--- src/rtl/obstacle_pkg.sv ---
// Shared obstacle types and tuning constants for the obstacle spawner and its
// type picker.
package obstacle_pkg;

    typedef enum logic [1:0] {
        NONE         = 2'd0,
        CACTUS_SMALL = 2'd1,
        CACTUS_LARGE = 2'd2,
        PTERODACTYL  = 2'd3
    } type_t;

    typedef enum logic [2:0] {
        IDLE,
        WAIT_TICK,
        PICK,
        ARM,
        CRASHED
    } spawner_state_t;

    localparam int SPEED_SCALE     = 1000;
    localparam int GAME_WIDTH      = 640;
    localparam int N_TYPES         = 3;
    localparam int MAX_DUPLICATION = 2;
    localparam int SETTLE_CYCLES   = 3;

    // Horizon speed each type needs before it may appear, indexed by type_t.
    localparam logic [14:0] MIN_SPEED [4] = '{15'd0, 15'd0, 15'd0, 15'(7 * SPEED_SCALE)};

    function automatic type_t next_type(input type_t t);
        case (t)
            CACTUS_SMALL: return CACTUS_LARGE;
            CACTUS_LARGE: return PTERODACTYL;
            default:      return CACTUS_SMALL;
        endcase
    endfunction

endpackage

--- src/rtl/obstacle_type_picker.sv ---
// Decides whether the current candidate obstacle type may be issued and which
// type to try next when it may not.
module obstacle_type_picker
    import obstacle_pkg::*;
(
    input  type_t       candidate,
    input  logic [14:0] speed,
    input  type_t       history [MAX_DUPLICATION],
    input  logic [1:0]  tries,
    output logic        accept,
    output type_t       chosen,
    output type_t       next_candidate
);

    logic too_slow;
    logic repeated;

    // After every type has been tried, fall back to the small cactus.
    always_comb begin
        too_slow = (candidate == PTERODACTYL) && (speed < MIN_SPEED[PTERODACTYL]);
        repeated = 1'b1;
        for (int i = 0; i < MAX_DUPLICATION; i++) begin
            if (history[i] != candidate) begin
                repeated = 1'b0;
            end
        end
        if (tries == 2'(N_TYPES - 1)) begin
            accept = 1'b1;
            chosen = CACTUS_SMALL;
        end else begin
            accept = !too_slow && !repeated;
            chosen = candidate;
        end
        next_candidate = next_type(candidate);
    end

endmodule

--- src/rtl/obstacle_spawner.sv ---
// Chooses when to spawn a new obstacle, which type it is and which free slot
// runs it, handshaking with the slots through slot_start/update.
module obstacle_spawner
    import obstacle_pkg::*;
#(
    parameter int N_SLOTS = 3
) (
    input  logic                clk,
    input  logic                rst,
    input  logic                enable,
    input  logic                update,
    input  logic                crash,
    input  logic [14:0]         speed,
    input  logic [10:0]         rng_data,
    input  logic [N_SLOTS-1:0]  slot_remove,
    input  logic [10:0]         slot_gap   [N_SLOTS],
    input  logic signed [10:0]  slot_x_pos [N_SLOTS],
    input  logic [9:0]          slot_width [N_SLOTS],
    output logic [N_SLOTS-1:0]  slot_start,
    output type_t               slot_typ   [N_SLOTS],
    output logic [N_SLOTS-1:0]  active
);

    localparam int IDX_W = (N_SLOTS > 1) ? $clog2(N_SLOTS) : 1;
    localparam int SET_W = $clog2(SETTLE_CYCLES + 1);
    localparam logic signed [12:0] GAME_EDGE = 13'(GAME_WIDTH);

    spawner_state_t   state;
    logic [IDX_W-1:0] target;
    logic [IDX_W-1:0] newest;
    type_t            candidate;
    logic [1:0]       tries;
    type_t            history [MAX_DUPLICATION];
    logic [SET_W-1:0] settle  [N_SLOTS];

    logic [IDX_W-1:0]  free_idx;
    logic              any_free;
    logic signed [12:0] edge_pos;
    logic              spawn_needed;
    type_t             seed;
    logic              accept;
    type_t             chosen;
    type_t             next_candidate;

    // Lowest-index free slot wins because it is assigned last.
    always_comb begin
        free_idx = '0;
        any_free = 1'b0;
        for (int k = N_SLOTS - 1; k >= 0; k--) begin
            if (!active[k]) begin
                free_idx = IDX_W'(k);
                any_free = 1'b1;
            end
        end
    end

    // Trailing edge of the newest obstacle plus its gap, sign-extended to 13 bits.
    always_comb begin
        edge_pos = {{2{slot_x_pos[newest][10]}}, slot_x_pos[newest]}
                 + {3'b000, slot_width[newest]}
                 + {2'b00, slot_gap[newest]};
        spawn_needed = (active == '0)
                    || (active[newest] && (settle[newest] == '0) && (edge_pos < GAME_EDGE));
        seed = type_t'(2'(rng_data % 11'd3) + 2'd1);
    end

    obstacle_type_picker u_picker (
        .candidate      (candidate),
        .speed          (speed),
        .history        (history),
        .tries          (tries),
        .accept         (accept),
        .chosen         (chosen),
        .next_candidate (next_candidate)
    );

    always_ff @(posedge clk) begin
        if (!rst) begin
            state      <= IDLE;
            slot_start <= '0;
            active     <= '0;
            target     <= '0;
            newest     <= '0;
            candidate  <= NONE;
            tries      <= '0;
            for (int k = 0; k < N_SLOTS; k++) begin
                slot_typ[k] <= NONE;
                settle[k]   <= '0;
            end
            for (int i = 0; i < MAX_DUPLICATION; i++) begin
                history[i] <= NONE;
            end
        end else begin
            for (int k = 0; k < N_SLOTS; k++) begin
                if (settle[k] != '0) begin
                    settle[k] <= settle[k] - 1'b1;
                end
            end

            // A remove left over from the slot's previous run is ignored while it settles.
            if (state != CRASHED) begin
                for (int k = 0; k < N_SLOTS; k++) begin
                    if (slot_remove[k] && (settle[k] == '0)) begin
                        active[k] <= 1'b0;
                    end
                end
            end

            case (state)
                IDLE: begin
                    if (enable) begin
                        state <= WAIT_TICK;
                    end
                end
                WAIT_TICK: begin
                    if (update && spawn_needed && any_free) begin
                        candidate <= seed;
                        tries     <= '0;
                        state     <= PICK;
                    end
                end
                PICK: begin
                    if (accept) begin
                        target             <= free_idx;
                        slot_typ[free_idx] <= chosen;
                        candidate          <= chosen;
                        for (int k = 0; k < N_SLOTS; k++) begin
                            slot_start[k] <= (IDX_W'(k) == free_idx);
                        end
                        state <= ARM;
                    end else begin
                        candidate <= next_candidate;
                        tries     <= tries + 2'd1;
                    end
                end
                ARM: begin
                    if (update) begin
                        active[target] <= 1'b1;
                        newest         <= target;
                        settle[target] <= SET_W'(SETTLE_CYCLES);
                        history[0]     <= candidate;
                        for (int i = 1; i < MAX_DUPLICATION; i++) begin
                            history[i] <= history[i-1];
                        end
                        slot_start <= '0;
                        state      <= WAIT_TICK;
                    end
                end
                CRASHED: begin
                end
                default: begin
                    state <= IDLE;
                end
            endcase

            if (crash) begin
                state      <= CRASHED;
                slot_start <= '0;
            end
        end
    end

endmodule

--- config.mk ---
export PLATFORM = ihp-sg13g2
export DESIGN_NAME = obstacle_spawner
export DESIGN_NICKNAME = d
export VERILOG_FILES = /design/src/rtl/obstacle_pkg.sv /design/src/rtl/obstacle_type_picker.sv /design/src/rtl/obstacle_spawner.sv
export SDC_FILE = /design/constraint.sdc
export NUM_CORES = 1
export LEC_CHECK = 0
export BUFFER_PORTS_ARGS = -buffer_cell sg13g2_buf_2
export CORE_MARGIN = 22
export CORE_UTILIZATION = 48
export CTS_CLUSTER_DIAMETER = 40
export DETAILED_ROUTE_END_ITERATION = 7
export MAX_ROUTING_LAYER = Metal4
export PLACE_DENSITY_LB_ADDON = 0.3
export SYNTH_ARGS = -nofsm -noshare
export SYNTH_HDL_FRONTEND = slang
export SYNTH_SLANG_ARGS = --single-unit
--- constraint.sdc ---
create_clock -name clk -period 1.7 [get_ports clk]
set_input_delay 0.085 -clock clk [delete_from_list [all_inputs] [get_ports clk]]
set_output_delay 0.085 -clock clk [all_outputs]
set_load 0.05 [all_outputs]
==> flow_metrics.tcl, run 1 <==
set metrics [dict create \
    status "complete, but fails checks" \
    violations "setup timing" \
    cts.hold.buffers_added 0 \
    crit_cells 15 \
    post-dp-hpwl_um 14820 \
    reg2reg_from "newest[1]$_SDFFE_PN0P_" \
    tightest_slew_ns 0.4117 \
    syn2layout_area_growth_pct 33.27 \
    drv_fanout 0 \
    finalInstanceArea_um2 8686 \
    path_class "flop to flop" \
    htreeDepth 3 \
    min-delay-start "rst" \
    p_int_mw 1.545 \
    antenna_found_initial 0 \
    vias 4413 \
    clk_latency_ns 0.23 \
    timing.final.ws_setup_ns -0.2558 \
    end_kind "flop" \
    syn_inst 499 \
    io_buffers 138 \
    crit_top_cell "a221oi_1" \
    num_rows 30 \
    clk_pin_slew_ns 0.04 \
    first_pass_iters 5 \
    placed_area_um2 8352 \
    ys_seq_area_frac 0.2631 \
    post_drt_via_cell_ratio 5.845 \
    final_common_cell "buf_2" \
    yosys.cell_types.count 34 \
    p_leak_nw 324.7 \
    grt_usage 0.1253 \
    worst-endpoint-arrival_ns 2.06 \
    cts_tree "done" \
    antenna-diode-count 0 \
    slew_headroom 0.8358 \
    r2r_cells 15 \
    cts.path.max_buffers 2 \
    cts_buffers 9 \
    fin_setup_tns_ns -1.241 \
    switching_power_uw 425.2 \
    fillCellCount 728 \
    die_x_um 160.5 \
    synth_top_cell_area_share 0.2631 \
    ys.warnings.count 1 \
    yosys-top-cells-area "dfrbpq_1 26%, mux2_1 8.9%, a21oi_1 7.5%" \
    power_frac_comb 0.226 \
    clkSinkCount 35 \
    pwr-share-clk 0.204 \
    routed_wl_um 17470 \
    synth.avg_cell_area_um2 13.06 \
    crit_required_ns 1.81 \
    finalCritPeriodShare 1.150 \
    hold_viol 0 \
    synth_seq_cells 35 \
    max_stage_delay_ns 0.25 \
    max_freq_mhz 511.3 \
    grt_start_max_net_pins 9 \
    cap_viol_max_count 0 \
    path_cells "buf_8, buf_1, mux2_1, a22oi_1, buf_2, o21ai_1, a221oi_1, a221oi_1, buf_1, a21oi_2, and4_1, a221oi_1, buf_2, o21ai_1, a21oi_1" \
    nNetsFinal 882 \
    grt_pass1_vias 4245 \
    synth.largest_area_cell "dfrbpq_1" \
    pre_cts_ws_ns -0.2361 \
    core_area_um2 13170 \
    powerDensity_nw_per_um2 226.9 \
    drive_gt1_frac 0.2331 \
    fin_skew_ns 0.004436 \
    netSwitchingFraction 0.2158 \
    maxSlewViolCount 0 \
    slowest_stage "dfrbpq_2" \
    start_util 0.4948 \
    post-route-min-period_ns 1.956 \
    die_h_um 160.5 \
    first_iter_violations 272 \
    die_area_um2 25770 \
    path_max_fanout 7 \
    gp_congestion 0.7696 \
    drc 0 \
    syn-cell-area_um2 6517 \
    ant_nets 0 \
    rsz0062_at_grt "yes" \
    gr-total-overflow 0 \
    grt_pass1_wl_um 26950 \
    cts-root-buf "buf_4" \
    ir_drop_uv 4572 \
    worstSetupStartpointType "flop" \
    routedWlPerCell_um 23.14 \
    hold_depth 3 \
    power_frac_seq 0.569 \
    setup_viol 6 \
    tap_cells 0 \
    critPathBufInv 5 \
    startpoint "newest[1]$_SDFFE_PN0P_" \
    mostFrequentLayoutCells "146 x buf_2, 91 x buf_1, 56 x nand2_1" \
    finalPower_mw 1.971 \
    ioPinCount 142 \
    hp-class "input port to flop" \
    cp_top_family "compound AO/OA/AOI/OAI gates" \
]
==> layer usage <==
| layer | GRT usage | wire length, um | share of wire |
|---|---|---|---|
| Metal5 | - | 0 | 0 |
| Metal4 | 0 | 828 | 0.047 |
| Metal3 | 0.1181 | 6419 | 0.37 |
| Metal2 | 0.2600 | 10230 | 0.59 |
==> cells by family after synthesis <==
logic type             synth area share
AO/OA/AOI/OAI                    0.2423
buffers and inverters           0.07936
AND/OR/NAND/NOR                  0.2871
other                          0.001114
flip-flops                       0.2631
XOR/XNOR                        0.03787
multiplexers                    0.08910
==> cells in the mapped netlist <==
master and n:
nand2b_1 22, buf_1 21, nand3_1 16, nand3b_1 8, xor2_1 4, nor3_1 15
and4_1 3, nand2_1 57, and3_1 5, buf_8 6, o21ai_1 39, xnor2_1 13
nor3_2 1, nor2b_1 12, buf_4 4, buf_2 6, a221oi_1 13, buf_16 1
mux2_1 32, a21o_1 14, a21oi_1 54, and2_1 9, nor2b_2 2, a22oi_1 34
nor4_2 1, nand4_1 8, or3_1 7, tiehi 1, inv_1 12, nor2_1 37
nor4_1 2, or2_1 4, dfrbpq_1 35, nand2_2 1
==> power groups by stage <==
stage | clock (mW) | sequential [mW] | combinational, mW
4_1_cts | 0.411 | 1.12 | 0.434
2_1_floorplan | 0 | 1.13 | 0.263
3_3_place_gp | 0 | 1.14 | 0.414
3_5_place_dp | 0 | 1.14 | 0.428
5_1_grt | 0.445 | 1.12 | 0.494
6_report | 0.403 | 1.12 | 0.446
==> area by class of cell <==
class                   instances  area [um^2]  share of cell area
flip-flops and latches         35         1718              0.1978
tie cells                      35        254.0             0.02925
multi-input cells             413         4302              0.4953
inverters                      12        65.32            0.007520
clock buffers                   9        130.6             0.01504
repair buffers                246         2188              0.2519
clock inverters                 5        27.22            0.003133
==> final timing paths <==
check | to | slack, ns
setup / recovery | tries[1]$_SDFFE_PN0P_ | -0.26
hold / removal | state[2]$_SDFFE_PN0P_ | 0.06
setup reg to reg | tries[1]$_SDFFE_PN0P_ | -0.26
hold reg to reg | slot_start[2]$_SDFFE_PP0P_ | 0.30
==> metrics by stage <==
step	instances	util	hold slack [ns]
2_1_floorplan	533	-	0.2189
3_3_place_gp	724	0.6340	0.2863
3_5_place_dp	724	0.6340	0.2933
4_1_cts	747	0.6533	0.05320
5_1_grt	755	0.6594	0.04388
6_report	755	0.6594	0.05927
==> registers in the layout, summed over array words and instances, names as in the netlist, named ones only <==
register,count
state,3
target,2
candidate,2
settle,6
tries,2
newest,2
active,3
slot_typ,6
history,4
slot_start,3
==> tightest hold or removal path, stage by stage <==
cell     delay, ns
buf_2         0.09
o21ai_1       0.05
inv_1         0.03
==> repair_timing <==
item,CTS,global route
setup buffers,9,8
resized for setup,4,5
setup endpoints to repair,6,6
pin swaps,21,16
No activity file was read; power rests on OpenSTA's default activity.
==> run 2, diff against run 1 <==
- REMOVE_ABC_BUFFERS: unset -> 1
==> flow_metrics.tcl, run 2 (synthesis results as in run 1) <==
set metrics [dict create \
    cts.path.max_buffers 2 \
    antenna_found_initial 0 \
    power_frac_comb 0.229 \
    antenna-diode-count 0 \
    end_kind "flop" \
    first_iter_violations 261 \
    die_area_um2 25770 \
    hp-class "input port to flop" \
    cap_viol_max_count 0 \
    path_class "flop to flop" \
    startpoint "newest[0]$_SDFFE_PN0P_" \
    routedWlPerCell_um 22.43 \
    worst-endpoint-arrival_ns 2.11 \
    power_frac_seq 0.568 \
    cts.hold.buffers_added 0 \
    ir_drop_uv 2839 \
    htreeDepth 3 \
    pre_cts_ws_ns -0.3795 \
    start_util 0.4948 \
    grt_start_max_net_pins 9 \
    setup_viol 6 \
    vias 4419 \
    post-route-min-period_ns 2.013 \
    routed_wl_um 17140 \
    timing.final.ws_setup_ns -0.3134 \
    placed_area_um2 8366 \
    gr-total-overflow 0 \
    die_x_um 160.5 \
    pwr-share-clk 0.203 \
    rsz0062_at_grt "yes" \
    path_max_fanout 7 \
    max_freq_mhz 496.7 \
    drive_gt1_frac 0.2330 \
    crit_required_ns 1.80 \
    min-delay-start "rst" \
    fin_setup_tns_ns -1.664 \
    rr_endpoint "candidate[0]$_SDFFE_PN0P_" \
    syn2layout_area_growth_pct 33.83 \
    hold_slack_ns 0.06731 \
    switching_power_uw 423.3 \
    num_rows 30 \
    netSwitchingFraction 0.2145 \
    hold_depth 3 \
    clkSinkCount 35 \
    fin_skew_ns 0.003972 \
    finalCritPeriodShare 1.184 \
    slowest_stage "dfrbpq_2" \
    clk_latency_ns 0.22 \
    r2r_cells 13 \
    reg2reg_setup_slack_ns -0.31 \
    path_cells "nor2b_2, buf_8, a22oi_1, buf_2, buf_2, o21ai_1, a221oi_1, a221oi_1, or3_1, nand3_1, a221oi_1, buf_2, mux2_1" \
    violations "setup timing" \
    p_leak_nw 319.7 \
    post_drt_via_cell_ratio 5.784 \
    maxSlewViolCount 0 \
    hold_end "state[2]$_SDFFE_PN0P_" \
    cts_buffers 9 \
    tap_cells 0 \
    worstSetupStartpointType "flop" \
    post-dp-hpwl_um 14450 \
    max_stage_delay_ns 0.21 \
    powerDensity_nw_per_um2 226.2 \
    io_buffers 138 \
    grt_usage 0.1224 \
    mostFrequentLayoutCells "149 x buf_2, 99 x buf_1, 57 x nand2_1" \
    grt_pass1_vias 4368 \
    fillCellCount 733 \
    p_int_mw 1.549 \
    drv_fanout 0 \
    nNetsFinal 891 \
    cts-root-buf "buf_4" \
    core_area_um2 13170 \
    tightest_slew_ns 0.3403 \
    final_common_cell "buf_2" \
    utilization 0.6621 \
    hold_viol 0 \
    status "complete, but fails checks" \
    ant_nets 0 \
    top_regs "settle (6), slot_typ (6), history (4)" \
    finalInstanceArea_um2 8722 \
    clk_pin_slew_ns 0.04 \
    slew_headroom 0.8643 \
    first_pass_iters 5 \
    reg2reg_from "newest[0]$_SDFFE_PN0P_" \
    die_h_um 160.5 \
    ioPinCount 142 \
    cts_tree "done" \
    grt_pass1_wl_um 26870 \
    gp_congestion 0.7766 \
    drc 0 \
]
==> run 2: changes by cell type in the layout (fill, tap and decap cells not counted), sizes merged <==
| cell | before | now |
|---|---|---|
| buf | 255 | 264 |
==> run 2: final cells by class <==
cell class / instances / area [um^2] / share of cell area
Clock buffer: 9 / 130.6 / 0.01498
Clock inverter: 5 / 27.22 / 0.003120
Inverter: 12 / 67.13 / 0.007697
Multi-Input combinational cell: 413 / 4298 / 0.4928
Sequential cell: 35 / 1718 / 0.1970
Tie cell: 35 / 254.0 / 0.02912
Timing Repair Buffer: 255 / 2226 / 0.2553
==> run 2: per-stage QoR <==
step	power, mW	cells
2_1_floorplan	1.367	495
3_3_place_gp	1.551	731
3_5_place_dp	1.567	731
4_1_cts	1.972	764
5_1_grt	2.057	764
6_report	1.973	764
==> run 2: critical path, delay by kind of cell (launching register included) <==
family | cells | cell delay [ns]
AO/OA/AOI/OAI | 5 | 0.64
buffers and inverters | 4 | 0.45
AND/OR/NAND/NOR | 3 | 0.43
flip-flops | 1 | 0.21
multiplexers | 1 | 0.17
==> run 2: metal layers <==
metal | up-vias | GRT usage | wire [um] | share of wire
Metal1 | 2307 | - | - | -
Metal2 | 1972 | 0.2344 | 9432 | 0.55
Metal3 | 140 | 0.1294 | 7028 | 0.41
Metal4 | 0 | 0.001235 | 679 | 0.040
Metal5 | - | - | 0 | 0
==> run 2: power groups by stage <==
stage                     clock network [mW]  logic, mW  registers [mW]
after floorplan                            0      0.232            1.13
after global placement                     0      0.417            1.13
after detailed placement                   0      0.432            1.13
after CTS                              0.406      0.445            1.12
after global routing                   0.437      0.500            1.12
final                                  0.400      0.452            1.12
==> run 2: repair_timing <==
item / CTS / global route
endpoints found under the setup margin: 6 / 6
pin swaps: 20 / 14
hold endpoints to repair: 0 / 0
resized for setup: 12 / 2
setup buffers: 21 / 5
==> run 2: worst max path at each step <==
stage	to	slack (ns)	depth (start not counted)
3_3_place_gp	tries[1]$_SDFFE_PN0P_	-0.23	13
5_1_grt	tries[0]$_SDFFE_PN0P_	-0.43	14
3_5_place_dp	tries[1]$_SDFFE_PN0P_	-0.38	13
2_1_floorplan	candidate[1]$_SDFFE_PN0P_	-0.87	11
6_report	candidate[0]$_SDFFE_PN0P_	-0.31	13
4_1_cts	candidate[0]$_SDFFE_PN0P_	-0.24	13
==> run 3, diff against run 2 <==
- CORE_UTILIZATION: 48 -> 55
- clock period: 1.7 -> 2.45 ns (I/O delays scaled with it)
==> flow_metrics.tcl, run 3 (synthesis results as in run 1) <==
set metrics [dict create \
    status "finished, final reports clean" \
    gp_congestion 0.7790 \
    ant_nets 0 \
    start_util 0.5676 \
    die_x_um 152.9 \
    max_freq_mhz 445.0 \
    grt_pass1_vias 3930 \
    tap_cells 0 \
    worstSetupStartpointType "flop" \
    die_h_um 152.9 \
    crit_required_ns 2.55 \
    rr_endpoint "tries[1]$_SDFFE_PN0P_" \
    placed_area_um2 7778 \
    htreeDepth 3 \
    rsz0062_at_grt "no" \
    syn2layout_area_growth_pct 21.77 \
    p_int_mw 1.052 \
    min-delay-start "rst" \
    fin_cells 676 \
    first_pass_iters 4 \
    path_class "flop to flop" \
    routed_wl_um 15770 \
    end_kind "flop" \
    slew_headroom 0.8483 \
    cp_top_family "compound AO/OA/AOI/OAI gates" \
    core_area_um2 11480 \
    path_cells "buf_2, mux2_1, a22oi_1, a21o_1, o21ai_1, nor4_2, nand4_1, a21oi_1, and4_1, a221oi_1, buf_1, o21ai_1, a21oi_1" \
    drc 0 \
    switching_power_uw 274.9 \
    dp.cells 662 \
    clkSinkCount 35 \
    reg2reg_from "newest[1]$_SDFFE_PN0P_" \
    p_leak_nw 259.2 \
    tightest_slew_ns 0.3805 \
    fin_skew_ns 0.003223 \
    post-dp-hpwl_um 13560 \
    drv_fanout 0 \
    powerDensity_nw_per_um2 167.2 \
    cts.path.max_buffers 2 \
    path_max_fanout 8 \
    drive_gt1_frac 0.2278 \
    nNetsFinal 803 \
    maxSlewViolCount 0 \
    r2r_cells 13 \
    num_rows 28 \
    setup_viol 0 \
    antenna_found_initial 0 \
    post_drt_via_cell_ratio 5.938 \
    vias 4014 \
    top_regs "settle (6), slot_typ (6), history (4)" \
    routedWlPerCell_um 23.33 \
    power_frac_seq 0.587 \
    grt_start_max_net_pins 9 \
    critPathBufInv 2 \
    grt_pass1_wl_um 24430 \
    netSwitchingFraction 0.2071 \
    ctsResizeCount 0 \
    ioPinCount 142 \
    gr-total-overflow 0 \
    worst-endpoint-arrival_ns 2.34 \
    post-cts-setup-buffers 0 \
    antenna-diode-count 0 \
    cts_buffers 9 \
    post-route-min-period_ns 2.247 \
    cts-root-buf "buf_4" \
    clk_pin_slew_ns 0.04 \
    cts_tree "done" \
    pwr-share-clk 0.204 \
    cts.hold.buffers_added 0 \
    clk_latency_ns 0.22 \
    hp-class "input port to flop" \
    first_iter_violations 224 \
    ir_drop_uv 1878 \
    hold_viol 0 \
    hold_end "state[2]$_SDFFE_PN0P_" \
    finalCritPeriodShare 0.9172 \
    power_frac_comb 0.209 \
    cap_viol_max_count 0 \
    slowest_stage "dfrbpq_1" \
    max_stage_delay_ns 0.27 \
    mostFrequentLayoutCells "140 x buf_2, 57 x nand2_1, 54 x a21oi_1" \
    finalInstanceArea_um2 7936 \
    reg2reg_setup_slack_ns 0.20 \
    grt_usage 0.1249 \
    io_buffers 138 \
    hold_depth 3 \
    die_area_um2 23360 \
    final_common_cell "buf_2" \
]
-- run 3: area by class of cell --
class	instances	area, um^2
Tie cell	35	254.0
Clock inverter	5	27.22
Inverter	12	65.32
Multi-Input combinational cell	413	4278
Clock buffer	9	130.6
Fill cell	609	3545
Sequential cell	35	1715
Timing Repair Buffer	167	1466
-- run 3: worst min-delay path: stages --
cell,delay (ns)
buf_2,0.09
o21ai_1,0.05
inv_1,0.03
-- run 3: worst max path at each step --
stage                     cells after the start  slack [ns]                   endpoint              startpoint
after floorplan                              11       -0.12  candidate[1]$_SDFFE_PN0P_  newest[1]$_SDFFE_PN0P_
after global placement                       13        0.27  candidate[1]$_SDFFE_PN0P_  newest[1]$_SDFFE_PN0P_
after detailed placement                     13        0.21      tries[1]$_SDFFE_PN0P_  newest[1]$_SDFFE_PN0P_
after CTS                                    13        0.20      tries[1]$_SDFFE_PN0P_  newest[1]$_SDFFE_PN0P_
after global routing                         13        0.02      tries[1]$_SDFFE_PN0P_  newest[1]$_SDFFE_PN0P_
final                                        13        0.20      tries[1]$_SDFFE_PN0P_  newest[1]$_SDFFE_PN0P_
-- run 3: power by group through the flow --
stage,registers (mW),clock network (mW),logic [mW]
finish,0.779,0.271,0.277
global route,0.778,0.306,0.304
CTS,0.778,0.282,0.273
detailed placement,0.788,0,0.272
global placement,0.788,0,0.262
floorplan,0.787,0,0.161
-- run 3: per-layer routing --
layer / global-route usage / up-vias / part of all wire / wire length [um]
Metal4: 0 / 0 / 0.026 / 418
Metal5: - / - / 0 / 0
Metal2: 0.2320 / 1784 / 0.54 / 8460
Metal3: 0.1383 / 99 / 0.44 / 6895
Metal1: - / 2131 / - / -
-- run 3: per-stage QoR --
step / hold slack [ns] / utilization / TNS [ns] / power, mW / worst slack, ns
6_report: 0.1074 / 0.6912 / 0 / 1.327 / 0.2030
2_1_floorplan: 0.2071 / - / -0.4137 / 0.9483 / -0.1217
4_1_cts: 0.09732 / 0.6912 / 0 / 1.334 / 0.1967
5_1_grt: 0.09647 / 0.6912 / 0 / 1.388 / 0.01994
3_3_place_gp: 0.2885 / 0.6775 / 0 / 1.049 / 0.2741
3_5_place_dp: 0.2941 / 0.6775 / 0 / 1.060 / 0.2120
